File: config.mk
export PLATFORM = asap7
export DESIGN_NAME = fphub_special_case_unit
export DESIGN_NICKNAME = d
export VERILOG_FILES = /design/src/rtl/fphub_pkg.sv /design/src/rtl/fphub_lane_resolver.sv /design/src/rtl/fphub_special_case_unit.sv
export SDC_FILE = /design/constraint.sdc
export NUM_CORES = 1
export LEC_CHECK = 0
export ABC_CLOCK_PERIOD_IN_PS = 300
export BUFFER_PORTS_ARGS = -buffer_cell BUFx2_ASAP7_75t_R
export CAP_MARGIN = 10
export CORE_UTILIZATION = 30
export CORNER = BC
export CTS_CLUSTER_SIZE = 20
export DETAILED_ROUTE_END_ITERATION = 8
export HOLD_SLACK_MARGIN = 8.0
export PLACE_DENSITY_LB_ADDON = 0.2
export SKIP_CTS_REPAIR_TIMING = 1
export SYNTH_ARGS = -nofsm -noshare
export SYNTH_HDL_FRONTEND = slang
export SYNTH_SLANG_ARGS = --single-unit
File: constraint.sdc
# times in ps, capacitances in fF
create_clock -name clk -period 300 [get_ports clk]
set_input_delay 15 -clock clk [delete_from_list [all_inputs] [get_ports clk]]
set_output_delay 15 -clock clk [all_outputs]
set_load 5 [all_outputs]
File: src/rtl/fphub_pkg.sv
// Shared types and the operand classifier for the FPHUB special-case front end.
// The classifier walks a fixed-width body vector so one function serves any operand width.
package fphub_pkg;

  localparam int CW         = 3;
  localparam int MAX_BODY_W = 128;

  typedef enum logic [CW-1:0] {
    CASE_NONE   = 3'd0,
    CASE_INF_P  = 3'd1,
    CASE_INF_N  = 3'd2,
    CASE_ZERO_P = 3'd3,
    CASE_ZERO_N = 3'd4,
    CASE_ONE_P  = 3'd5,
    CASE_ONE_N  = 3'd6
  } fphub_case_e;

  // body holds the operand without its sign, zero-extended; bw is its real width.
  function automatic fphub_case_e classify(input logic                  sign,
                                           input logic [MAX_BODY_W-1:0] body,
                                           input int                    bw);
    logic all_ones;
    logic low_zero;
    logic top;
    all_ones = 1'b1;
    low_zero = 1'b1;
    top      = 1'b0;
    for (int i = 0; i < MAX_BODY_W; i++) begin
      if (i < bw)      all_ones = all_ones & body[i];
      if (i < bw - 1)  low_zero = low_zero & ~body[i];
      if (i == bw - 1) top      = body[i];
    end
    if (all_ones)      return sign ? CASE_INF_N : CASE_INF_P;
    else if (!low_zero) return CASE_NONE;
    else if (top)       return sign ? CASE_ONE_N : CASE_ONE_P;
    else                return sign ? CASE_ZERO_N : CASE_ZERO_P;
  endfunction

  function automatic logic is_inf(input fphub_case_e c);
    return (c == CASE_INF_P) || (c == CASE_INF_N);
  endfunction

  function automatic logic is_zero(input fphub_case_e c);
    return (c == CASE_ZERO_P) || (c == CASE_ZERO_N);
  endfunction

endpackage

File: src/rtl/fphub_lane_resolver.sv
// Per-lane bypass resolver: decides from the two case codes whether X+Y is known
// without the adder core and, if so, produces that sum.
module fphub_lane_resolver
  import fphub_pkg::*;
#(
  parameter int W = 32
) (
  input  logic [W-1:0] i_x,
  input  logic [W-1:0] i_y,
  input  fphub_case_e  i_x_case,
  input  fphub_case_e  i_y_case,
  output logic         o_bypass,
  output logic [W-1:0] o_result,
  output logic         o_invalid
);

  logic w_x_inf;
  logic w_y_inf;
  logic w_x_zero;
  logic w_y_zero;

  assign w_x_inf  = is_inf(i_x_case);
  assign w_y_inf  = is_inf(i_y_case);
  assign w_x_zero = is_zero(i_x_case);
  assign w_y_zero = is_zero(i_y_case);

  // Inf codes imply the raw operand is exactly the inf pattern, so forwarding it is safe.
  always_comb begin
    o_bypass  = 1'b0;
    o_result  = '0;
    o_invalid = 1'b0;
    if (w_x_inf && w_y_inf && (i_x_case != i_y_case)) begin
      o_bypass  = 1'b1;
      o_result  = {1'b0, {(W-1){1'b1}}};
      o_invalid = 1'b1;
    end else if (w_x_inf) begin
      o_bypass = 1'b1;
      o_result = i_x;
    end else if (w_y_inf) begin
      o_bypass = 1'b1;
      o_result = i_y;
    end else if (w_x_zero && w_y_zero) begin
      o_bypass = 1'b1;
      o_result = ((i_x_case == CASE_ZERO_N) && (i_y_case == CASE_ZERO_N)) ?
                 {1'b1, {(W-1){1'b0}}} : '0;
    end else if (w_x_zero) begin
      o_bypass = 1'b1;
      o_result = i_y;
    end else if (w_y_zero) begin
      o_bypass = 1'b1;
      o_result = i_x;
    end
  end

endmodule

File: src/rtl/fphub_special_case_unit.sv
// Multi-lane special-operand classifier and bypass resolver in front of the FPHUB adder:
// two register stages with valid/ready flow control and a saturating bypass counter.
module fphub_special_case_unit
  import fphub_pkg::*;
#(
  parameter  int M     = 23,
  parameter  int E     = 8,
  parameter  int LANES = 4,
  parameter  int CNT_W = 16,
  localparam int W     = E + M + 1
) (
  input  logic                  clk,
  input  logic                  rst_n,
  input  logic                  in_valid,
  output logic                  in_ready,
  input  logic [LANES*W-1:0]    in_x,
  input  logic [LANES*W-1:0]    in_y,
  output logic                  out_valid,
  input  logic                  out_ready,
  output logic [LANES*CW-1:0]   out_x_case,
  output logic [LANES*CW-1:0]   out_y_case,
  output logic [LANES-1:0]      out_bypass,
  output logic [LANES*W-1:0]    out_result,
  output logic [LANES-1:0]      out_invalid,
  input  logic                  cnt_clear,
  output logic [CNT_W-1:0]      special_count
);

  localparam int PCW   = $clog2(LANES + 1);
  localparam int SUM_W = CNT_W + PCW + 1;
  localparam logic [SUM_W-1:0] CNT_SAT = SUM_W'({CNT_W{1'b1}});

  logic             r_s1_valid;
  logic             r_s2_valid;
  logic             w_s1_adv;
  logic             w_s2_adv;
  logic [CNT_W-1:0] r_count;
  logic [PCW-1:0]   w_pop;
  logic [SUM_W-1:0] w_sum;

  // A stage may load when it is empty or the stage after it is draining.
  assign w_s2_adv      = !r_s2_valid || out_ready;
  assign w_s1_adv      = !r_s1_valid || w_s2_adv;
  assign in_ready      = w_s1_adv;
  assign out_valid     = r_s2_valid;
  assign special_count = r_count;

  always_ff @(posedge clk) begin
    if (!rst_n) begin
      r_s1_valid <= 1'b0;
      r_s2_valid <= 1'b0;
    end else begin
      if (w_s1_adv) r_s1_valid <= in_valid;
      if (w_s2_adv) r_s2_valid <= r_s1_valid;
    end
  end

  genvar gi;
  generate
    for (gi = 0; gi < LANES; gi++) begin : g_lane
      logic [W-1:0] w_x;
      logic [W-1:0] w_y;
      fphub_case_e  w_x_case;
      fphub_case_e  w_y_case;
      logic [W-1:0] r_s1_x;
      logic [W-1:0] r_s1_y;
      fphub_case_e  r_s1_x_case;
      fphub_case_e  r_s1_y_case;
      logic         w_bypass;
      logic [W-1:0] w_result;
      logic         w_invalid;
      fphub_case_e  r_s2_x_case;
      fphub_case_e  r_s2_y_case;
      logic         r_s2_bypass;
      logic [W-1:0] r_s2_result;
      logic         r_s2_invalid;

      assign w_x      = in_x[gi*W +: W];
      assign w_y      = in_y[gi*W +: W];
      assign w_x_case = classify(w_x[W-1], MAX_BODY_W'(w_x[W-2:0]), W - 1);
      assign w_y_case = classify(w_y[W-1], MAX_BODY_W'(w_y[W-2:0]), W - 1);

      always_ff @(posedge clk) begin
        if (!rst_n) begin
          r_s1_x      <= '0;
          r_s1_y      <= '0;
          r_s1_x_case <= CASE_NONE;
          r_s1_y_case <= CASE_NONE;
        end else if (w_s1_adv) begin
          r_s1_x      <= w_x;
          r_s1_y      <= w_y;
          r_s1_x_case <= w_x_case;
          r_s1_y_case <= w_y_case;
        end
      end

      fphub_lane_resolver #(
        .W (W)
      ) u_resolver (
        .i_x      (r_s1_x),
        .i_y      (r_s1_y),
        .i_x_case (r_s1_x_case),
        .i_y_case (r_s1_y_case),
        .o_bypass (w_bypass),
        .o_result (w_result),
        .o_invalid(w_invalid)
      );

      always_ff @(posedge clk) begin
        if (!rst_n) begin
          r_s2_x_case  <= CASE_NONE;
          r_s2_y_case  <= CASE_NONE;
          r_s2_bypass  <= 1'b0;
          r_s2_result  <= '0;
          r_s2_invalid <= 1'b0;
        end else if (w_s2_adv) begin
          r_s2_x_case  <= r_s1_x_case;
          r_s2_y_case  <= r_s1_y_case;
          r_s2_bypass  <= w_bypass;
          r_s2_result  <= w_result;
          r_s2_invalid <= w_invalid;
        end
      end

      assign out_x_case[gi*CW +: CW] = r_s2_x_case;
      assign out_y_case[gi*CW +: CW] = r_s2_y_case;
      assign out_bypass[gi]          = r_s2_bypass;
      assign out_result[gi*W +: W]   = r_s2_result;
      assign out_invalid[gi]         = r_s2_invalid;
    end
  endgenerate

  always_comb begin
    w_pop = '0;
    for (int i = 0; i < LANES; i++) begin
      w_pop = w_pop + PCW'(out_bypass[i]);
    end
  end

  assign w_sum = SUM_W'(r_count) + SUM_W'(w_pop);

  // A clear in the same cycle as a handshake wins and drops that cycle's increment.
  always_ff @(posedge clk) begin
    if (!rst_n) begin
      r_count <= '0;
    end else if (cnt_clear) begin
      r_count <= '0;
    end else if (r_s2_valid && out_ready) begin
      r_count <= (w_sum > CNT_SAT) ? {CNT_W{1'b1}} : w_sum[CNT_W-1:0];
    end
  end

endmodule

==> impl_metrics.yaml, run 1 <==
floorplan:
  die_y_um: 33.8
  dieArea_um2: 1140
  boundaryPins: 439
  core_um2: 1000
  die_w_um: 33.8
  rows: 117
  start_util: 0.303
clock_tree:
  clock_path_buffers: 3
  cts.sinks: 458
  path_clk_slew_ps: 13
  h-tree-depth: 1
  clockRootBuffer: "BUFx8"
  numCtsBuffers: 28
  cts_tree: "done"
  insertion_delay_ps: 82
yosys:
  avgSynthCellArea_um2: 0.136
  seq_area_frac_synth: 0.440
  syn_area_um2: 304
  synth-seq-cells: 458
  synth-xor-area-share: 0.0138
  synthDistinctLibCells: 36
  synth.net_count: 2492
  synth_comb_area_leader: "compound AO/OA/AOI/OAI gates"
  ys_warn_count: 1
  synthAdderAreaFrac: 0.00245
  synthCells: 2228
  synthSimpleGateAreaFrac: 0.173
  synth_compound_area_frac: 0.288
  synthFlopType: "DFFHQNx1"
  async_reset_ff_frac: 0
pwr:
  p_sw_mw: 1.22
  swShare: 0.248
  pwr-share-clk: 0.365
  p_comb_frac: 0.134
  cellPowerDensity_nw_per_um2: 12700
  p_leak_nw: 249
  ir_drop_v: 0.00593
  p_seq_frac: 0.501
  p_int_mw: 3.70
run:
  max_cap_violations: 0
timing:
  maxSlewHeadroom: 0.196
  min_period_ps: 306
  finalSetupViolCount: 11
  finalClockSkew_ps: 12.6
  hold_ws_ps: -41.3
  finalCritPeriodShare: 1.02
  fin_setup_tns_ps: -28.7
  worst_slew_pin_slew_ps: 257
  timing.fmax_mhz: 3270
  finalMaxSlewViolations: 0
  worst_slack_ps: -6.18
  rsz0062_at_grt: "yes"
  final_hold_viol_count: 323
grt:
  gr-total-overflow: 0
  grt_pass1_wl_um: 12400
  grt_max_degree: 128
  grt_use_total: 0.0853
  first_global_vias: 20900
cells_and_area:
  final_cell_mix: "BUFx2 (1,012), DFFHQNx1 (458), NAND2x1 (312)"
  antenna_cells: 0
  layout_commonest_cell: "BUFx2"
  fin_util: 0.386
  nets: 3384
  areaGrowthSynthToFinish_pct: 27.4
  layout-drive-gt1-share: 0.554
placement:
  io_buffers: 438
  place_congestion: 0.561
  dp_hpwl_um: 6040
min_path:
  hold_start: "in_y[36]"
  hold_path.class: "input pin to flip-flop"
  holdPathStages: 2
  min_to: "g_lane[1].r_s1_y[4]$_SDFFE_PN0P_"
critical_path:
  end_kind: "flip-flop"
  r2r_start: "out_valid$_SDFFE_PN0P_"
  path_class: "flip-flop to flip-flop"
  crit_path_max_fanout: 127
  worstPathRequired_ps: 371
  worstPathArrival_ps: 377
  r2r-end: "g_lane[2].r_s1_x[12]$_SDFFE_PN0P_"
  reg2reg_slack_ps: -6
  crit_start: "out_valid$_SDFFE_PN0P_"
  critPathLaunchType: "flip-flop"
  reg2reg_depth: 6
routing:
  m3_length_um: 4280
  wl_m2_um: 3600
  wl_per_cell_um: 2.63
  num_vias: 25400
  detail_route.vias_per_cell: 7.41
  drcViolationCount: 0
  wl_m4_um: 754
  drt_wl_total_um: 9010
  drt_iter0_markers: 482
  drtPass1Iterations: 4
  drtAntennaViolNets: 0
run_status:
  status: "complete, but fails checks"
  violations: "hold timing, setup timing"
==> logic make-up after synthesis <==
kind of cell	after synthesis
compound gates	754
simple gates	566
fa+ha+maj	4
xor+xnor	26
buf+inv	420
flops	458
==> routing by layer <==
| layer | share of wire | GRT usage |
|---|---|---|
| M2 | 0.40 | 0.205 |
| M7 | 0 | 0 |
| M6 | 0 | 0 |
| M3 | 0.47 | 0.166 |
| M4 | 0.084 | 0.0248 |
| M5 | 0.042 | 0.0213 |
==> registers in the layout, summed over array words and instances (netlist names) <==
signal               count
g_lane.r_s1_x          128
g_lane.r_s1_x_case      12
g_lane.r_s1_y          128
g_lane.r_s1_y_case      12
g_lane.r_s2_bypass       4
g_lane.r_s2_invalid      4
g_lane.r_s2_result     128
g_lane.r_s2_x_case      12
g_lane.r_s2_y_case      12
out_valid                1
r_s1_valid               1
special_count           16
==> critical path: stages, from the launching register on <==
cell,delay (ps)
DFFHQNx1,39
OR2x4,32
NOR2x2,21
BUFx3,22
BUFx24,24
OA211x2,59
BUFx2,15
==> cells in the mapped netlist (35+ instances only) <==
master | n | area, um^2
OR3x1 | 35 | 3.06
OA21x2 | 296 | 30.2
OR4x1 | 49 | 5.00
NOR2x1 | 39 | 3.41
DFFHQNx1 | 458 | 134
INVx1 | 222 | 9.71
OA211x2 | 293 | 34.2
BUFx2 | 152 | 11.1
OAI22x1 | 124 | 18.1
NAND2x1 | 312 | 27.3
BUFx3 | 40 | 3.50
AND4x1 | 43 | 4.39
==> cell type report <==
class                      instances  area, um^2
clock buffer                      36        9.83
clock inverter                     3       0.612
fill                            4812         616
inverter                         224        9.86
multi-input combinational       1350         145
sequential                       458         134
tap                              293        8.54
timing repair buffer            1058        79.2
==> metrics by stage <==
| stage | std cells | setup WS, ps | total power, mW | instance area (um^2) |
|---|---|---|---|---|
| finish | 3422 | -6.18 | 4.92 | 387 |
| detailed placement | 2808 | 5.31 | 3.01 | 334 |
| global route | 3422 | -0.845 | 5.04 | 387 |
| CTS | 2847 | -40.3 | 4.78 | 345 |
| floorplan | 2228 | 13.4 | 2.84 | 304 |
| global placement | 2808 | 4.90 | 3.01 | 334 |
==> worst max path at each step <==
| stage | endpoint | cells after the start | slack [ps] |
|---|---|---|---|
| 5_1_grt | special_count[14]$_SDFFE_PP0P_ | 9 | -0.8 |
| 4_1_cts | in_ready | 5 | -40 |
| 3_3_place_gp | special_count[14]$_SDFFE_PP0P_ | 9 | 5 |
| 6_report | g_lane[2].r_s1_x[12]$_SDFFE_PN0P_ | 6 | -6 |
| 2_1_floorplan | special_count[12]$_SDFFE_PP0P_ | 9 | 13 |
| 3_5_place_dp | special_count[12]$_SDFFE_PP0P_ | 9 | 5 |
==> power by group through the flow <==
stage          clock network (mW)  logic, mW  registers (mW)
3_3_place_gp                    0      0.482            2.53
5_1_grt                      1.89      0.685            2.46
2_1_floorplan                   0      0.312            2.52
4_1_cts                      1.83      0.485            2.46
6_report                     1.80      0.659            2.46
3_5_place_dp                    0      0.483            2.53
(Power assumes the default switching activity.)
==> run 2: changes to the inputs <==
--- a/config.mk
+++ b/config.mk
@@ -10,6 +10,7 @@
 export CAP_MARGIN = 10
 export CORE_UTILIZATION = 30
 export CORNER = BC
+export CTS_BUF_LIST = BUFx2_ASAP7_75t_R BUFx4_ASAP7_75t_R BUFx8_ASAP7_75t_R
 export CTS_CLUSTER_SIZE = 20
 export DETAILED_ROUTE_END_ITERATION = 8
 export HOLD_SLACK_MARGIN = 8.0
@@ -17,4 +18,7 @@
 export SKIP_CTS_REPAIR_TIMING = 1
 export SYNTH_ARGS = -nofsm -noshare
 export SYNTH_HDL_FRONTEND = slang
+export SYNTH_HIERARCHICAL = 1
+export SYNTH_MINIMUM_KEEP_SIZE = 0
 export SYNTH_SLANG_ARGS = --single-unit
+export TNS_END_PERCENT = 20
==> impl_metrics.yaml, run 2 <==
floorplan:
  start_util: 0.303
  core_um2: 1060
  die_w_um: 34.7
  dieArea_um2: 1200
  boundaryPins: 439
  die_y_um: 34.7
  rows: 120
critical_path:
  max_stage_delay_ps: 49
  path_class: "flip-flop to flip-flop"
  worstPathRequired_ps: 361
  crit_path_max_fanout: 5
  crit_top_cell: "FAx1"
  end_kind: "flip-flop"
  worstPathArrival_ps: 354
  slowest_stage: "DFFHQNx1"
  critPathLaunchType: "flip-flop"
  critical_path.cell_chain: "FAx1 > FAx1 > FAx1 > INVx1 > OR5x1 > OR4x1 > XNOR2x2 > OA21x2"
timing:
  final_hold_viol_count: 85
  worst_slew_pin_slew_ps: 183
  finalCritPeriodShare: 0.978
  finalClockSkew_ps: 4.43
  finalSetupViolCount: 0
  finalMaxSlewViolations: 0
  rsz0062_at_grt: "no"
  timing.fmax_mhz: 3410
  worst_slack_ps: 6.52
  hold_ws_ps: -29.3
  fin_setup_tns_ps: 0
  min_period_ps: 293
  maxSlewHeadroom: 0.428
yosys:
  synth-seq-cells: 458
  synth-xor-area-share: 0.00821
  ys_warn_count: 36
  synth.net_count: 2771
  synthCells: 2507
  yosys.area.top_type: "DFFHQNx1"
  synthAdderAreaFrac: 0.00233
  async_reset_ff_frac: 0
  synth_compound_area_frac: 0.247
  synthSimpleGateAreaFrac: 0.206
  synthTopCellsByCount: "INVx1 (477), DFFHQNx1 (458), OA211x2 (428)"
  syn_area_um2: 320
  yosysMostFrequentCell: "INVx1"
  synth_comb_area_leader: "compound AO/OA/AOI/OAI gates"
  synthFlopType: "DFFHQNx1"
  avgSynthCellArea_um2: 0.128
  netlist.area_leader.share: 0.418
  synthTopCellsByArea: "DFFHQNx1 (42%), OA211x2 (16%), OR2x2 (7.3%), INVx1 (6.5%), AO221x2 (6.4%)"
  synthDistinctLibCells: 35
  seq_area_frac_synth: 0.418
cells_and_area:
  final_cell_mix: "BUFx2 (1,097), INVx1 (477), DFFHQNx1 (457)"
  register_area_um2: 134
  layout-drive-gt1-share: 0.601
  areaGrowthSynthToFinish_pct: 28.2
  layout_commonest_cell: "BUFx2"
  largestRegisters: "g_lane.r_s1_x: 128 flops, g_lane.r_s1_y: 128 flops, g_lane.r_s2_result: 128 flops"
  antenna_cells: 0
  multiInputGateArea_um2: 148
  fin_cells: 3831
  nFillCells: 5264
  nets: 3755
routing:
  num_vias: 27900
  wl_m4_um: 919
  detail_route.vias_per_cell: 7.28
  drt_wl_total_um: 9680
  top_layer: "M5"
  wl_m2_um: 3880
  m3_length_um: 4490
  wl_per_cell_um: 2.53
  drtPass1Iterations: 4
  drcViolationCount: 0
  drtAntennaViolNets: 0
  drt_iter0_markers: 518
min_path:
  hold_path.class: "input pin to flip-flop"
placement:
  place_congestion: 0.561
  dp_hpwl_um: 6350
  dp_slack_ps: 3.50
  dp_cells: 3094
  io_buffers: 438
clock_tree:
  insertion_delay_ps: 70
  path_clk_slew_ps: 12
  cts.sinks: 458
  numCtsBuffers: 57
  clock_path_buffers: 3
  clockRootBuffer: "BUFx8"
  cts_tree: "done"
  h-tree-depth: 2
grt:
  grt_use_total: 0.0871
  first_global_vias: 22800
  gr-total-overflow: 0
  grt_max_degree: 88
  grt_pass1_wl_um: 13200
pwr:
  swShare: 0.241
  p_int_mw: 3.89
  p_leak_nw: 277
  p_comb_frac: 0.136
  cellPowerDensity_nw_per_um2: 12500
  ir_drop_v: 0.00630
  pwr-share-clk: 0.390
  power_mw: 5.12
  p_sw_mw: 1.23
  p_seq_frac: 0.474
run_status:
  status: "complete, but fails checks"
  violations: "hold timing"
run:
  max_cap_violations: 0
-- run 2: cell types whose count changed after synthesis, sizes merged, moves of 23 or more --
| cell | delta |
|---|---|
| NAND2 | -140 |
| OR3 | -23 |
| OAI22 | -124 |
| OA211 | +135 |
| AO221 | +128 |
| INV | +267 |
| OA21 | -285 |
| OR2 | +259 |
-- run 2: cell type report --
type | count | share of cell area
clock inverter | 8 | 0.00139
clock buffer | 90 | 0.0329
tap | 301 | 0.0214
timing repair buffer | 1123 | 0.203
sequential | 458 | 0.326
multi-input combinational | 1360 | 0.362
inverter | 491 | 0.0530
-- run 2: kinds of logic (layout without fill, tap and decap cells) --
| kind of cell | after synthesis | in the layout |
|---|---|---|
| AO/OA/AOI/OAI | 634 | 634 |
| XOR/XNOR | 16 | 16 |
| adder cells (fa/ha/maj) | 4 | 4 |
| buffers and inverters | 689 | 1712 |
| flip-flops | 458 | 458 |
| AND/OR/NAND/NOR | 706 | 706 |
-- run 2: worst max-delay path: cells and delay by family, from the launching register on --
kind | cells | cell delay [ps]
buf+inv | 1 | 9
simple gates | 2 | 77
xor+xnor | 1 | 21
compound gates | 1 | 15
fa+ha+maj | 3 | 113
flops | 1 | 49
-- run 2: power groups by stage --
| stage | clock network (mW) | logic, mW | registers, mW |
|---|---|---|---|
| global placement | 0 | 0.499 | 2.49 |
| floorplan | 0 | 0.324 | 2.49 |
| CTS | 2.03 | 0.503 | 2.43 |
| global route | 2.11 | 0.725 | 2.43 |
| finish | 2.00 | 0.695 | 2.43 |
| detailed placement | 0 | 0.501 | 2.49 |
-- run 2: through the flow --
stage	area, um^2	util
after floorplan	320	-
after global placement	349	0.330
after detailed placement	349	0.330
after CTS	363	0.344
after global routing	410	0.388
final	410	0.388
-- run 2: final timing paths --
check / from / endpoint / slack [ps] / cells past startpoint
setup / recovery: special_count[0]$_SDFFE_PP0P_ / special_count[12]$_SDFFE_PP0P_ / 7 / 8
hold reg to reg: special_count[15]$_SDFFE_PP0P_ / special_count[15]$_SDFFE_PP0P_ / 42 / 1
hold / removal: in_x[125] / g_lane[3].r_s1_x[29]$_SDFFE_PN0P_ / -29 / 2
setup reg to reg: special_count[0]$_SDFFE_PP0P_ / special_count[12]$_SDFFE_PP0P_ / 7 / 8
-- run 2: routing by layer --
metal  vias to the layer above  GRT usage
M5                           0     0.0249
M3                        1703      0.167
M2                       15300      0.209
M6                           0          0
M7                           -          0
M4                         346     0.0250
M1                       10600          -
==> run 3: changes to the inputs <==
--- a/config.mk
+++ b/config.mk
@@ -8,6 +8,7 @@
 export ABC_CLOCK_PERIOD_IN_PS = 300
 export BUFFER_PORTS_ARGS = -buffer_cell BUFx2_ASAP7_75t_R
 export CAP_MARGIN = 10
+export CORE_ASPECT_RATIO = 1.2
 export CORE_UTILIZATION = 30
 export CORNER = BC
 export CTS_BUF_LIST = BUFx2_ASAP7_75t_R BUFx4_ASAP7_75t_R BUFx8_ASAP7_75t_R
==> impl_metrics.yaml, run 3 (same netlist as run 2, synthesis figures left out) <==
run_status:
  status: "complete, but fails checks"
  violations: "hold timing"
clock_tree:
  path_clk_slew_ps: 12
  cts_tree: "done"
  clock_path_buffers: 3
  insertion_delay_ps: 70
  h-tree-depth: 2
  numCtsBuffers: 55
  cts.sinks: 458
  clockRootBuffer: "BUFx8"
critical_path:
  end_kind: "flip-flop"
  r2r_start: "special_count[0]$_SDFFE_PP0P_"
  critPathLaunchType: "flip-flop"
  endpoint: "special_count[12]$_SDFFE_PP0P_"
  crit_top_cell: "FAx1"
  path_class: "flip-flop to flip-flop"
  crit_path_max_fanout: 5
  critical_path.cell_chain: "FAx1 > FAx1 > FAx1 > INVx1 > OR5x1 > OR4x1 > XNOR2x2 > OA21x2"
  worstPathArrival_ps: 345
  worstPathRequired_ps: 360
  slowest_stage: "FAx1"
  reg2reg_depth: 8
  reg2reg_slack_ps: 14
  r2r-end: "special_count[12]$_SDFFE_PP0P_"
  crit_start: "special_count[0]$_SDFFE_PP0P_"
  max_stage_delay_ps: 49
cells_and_area:
  largestRegisters: "g_lane.r_s1_x: 128 flops, g_lane.r_s1_y: 128 flops, g_lane.r_s2_result: 128 flops"
  layout-drive-gt1-share: 0.602
  areaGrowthSynthToFinish_pct: 29.2
  final_cell_mix: "BUFx2 (1,105), INVx1 (477), DFFHQNx1 (458)"
  nFillCells: 5366
  layout_commonest_cell: "BUFx2"
  nets: 3773
  final_area_um2: 413
  antenna_cells: 0
grt:
  grt_max_degree: 81
  first_global_vias: 22800
  grt_pass1_wl_um: 13200
  gr-total-overflow: 0
  grt_use_total: 0.0871
placement:
  io_buffers: 438
  placed_cell_area_um2: 351
  place_congestion: 0.558
  dp_hpwl_um: 6410
min_path:
  holdPathStages: 4
  hold_path.class: "input pin to flip-flop"
floorplan:
  rows: 132
  start_util: 0.302
  dieArea_um2: 1200
  die_y_um: 37.8
  die_w_um: 31.8
  boundaryPins: 439
  core_um2: 1060
timing:
  worst_slew_pin_slew_ps: 137
  maxSlewHeadroom: 0.571
  finalSetupViolCount: 0
  finalCritPeriodShare: 0.952
  min_period_ps: 286
  fin_setup_tns_ps: 0
  hold_ws_ps: -28.9
  finalClockSkew_ps: 5.31
  rsz0062_at_grt: "no"
  final_hold_viol_count: 79
  finalMaxSlewViolations: 0
  timing.fmax_mhz: 3500
routing:
  wl_per_cell_um: 2.51
  drtAntennaViolNets: 0
  drcViolationCount: 0
  drtPass1Iterations: 4
  drt_iter0_markers: 754
  num_vias: 27700
  detail_route.vias_per_cell: 7.13
  drt_wl_total_um: 9750
pwr:
  p_leak_nw: 279
  cellPowerDensity_nw_per_um2: 12500
  ir_drop_v: 0.00472
run:
  max_cap_violations: 0
run 3: metal layers:
layer,wire (um),share of wire,vias up,global-route usage
M1,-,-,10600,-
M2,3690,0.38,15000,0.197
M3,4810,0.49,1676,0.177
M4,839,0.086,371,0.0243
M5,410,0.042,0,0.0264
M6,0,0,0,0
M7,0,0,-,0
run 3: per-stage QoR:
stage,cells,power (mW),setup WS (ps),hold WS [ps],util
CTS,3232,5.00,-7.89,-45.5,0.345
global route,3880,5.30,5.59,-35.7,0.390
global placement,3135,2.99,12.1,34.1,0.331
floorplan,2507,2.81,18.6,20.6,-
detailed placement,3135,3.00,7.03,34.4,0.331
finish,3880,5.16,14.4,-28.9,0.390
run 3: worst max-delay path, delay by kind of cell, from the launching register on:
kind                     cells  cell delay, ps
AO/OA/AOI/OAI                1              15
XOR/XNOR                     1              21
adder cells (fa/ha/maj)      3             108
buffers and inverters        1               9
flip-flops                   1              44
AND/OR/NAND/NOR              2              77
run 3: cell type report:
| type | count | area (um^2) | share of cell area |
|---|---|---|---|
| Multi-Input combinational cell | 1361 | 148 | 0.359 |
| Sequential cell | 458 | 134 | 0.323 |
| Timing Repair Buffer | 1142 | 85.0 | 0.206 |
| Inverter | 491 | 21.9 | 0.0531 |
| Clock buffer | 92 | 14.1 | 0.0340 |
| Tap cell | 331 | 9.65 | 0.0234 |
| Clock inverter | 5 | 0.321 | 0.000777 |
run 3: worst min path at each step:
stage                    from                           endpoint  slack [ps]
floorplan            in_valid            r_s1_valid$_SDFFE_PN0P_          21
global placement     in_valid            r_s1_valid$_SDFFE_PN0P_          34
detailed placement   in_valid            r_s1_valid$_SDFFE_PN0P_          34
CTS                  in_valid            r_s1_valid$_SDFFE_PN0P_         -46
global route        in_y[120]  g_lane[3].r_s1_y[24]$_SDFFE_PN0P_         -36
finish              cnt_clear     special_count[15]$_SDFFE_PP0P_         -29
run 3: where the power goes:
part	internal, mW	switching, mW
Clock	1.17	0.869
Sequential	2.39	0.0356
Combinational	0.379	0.323
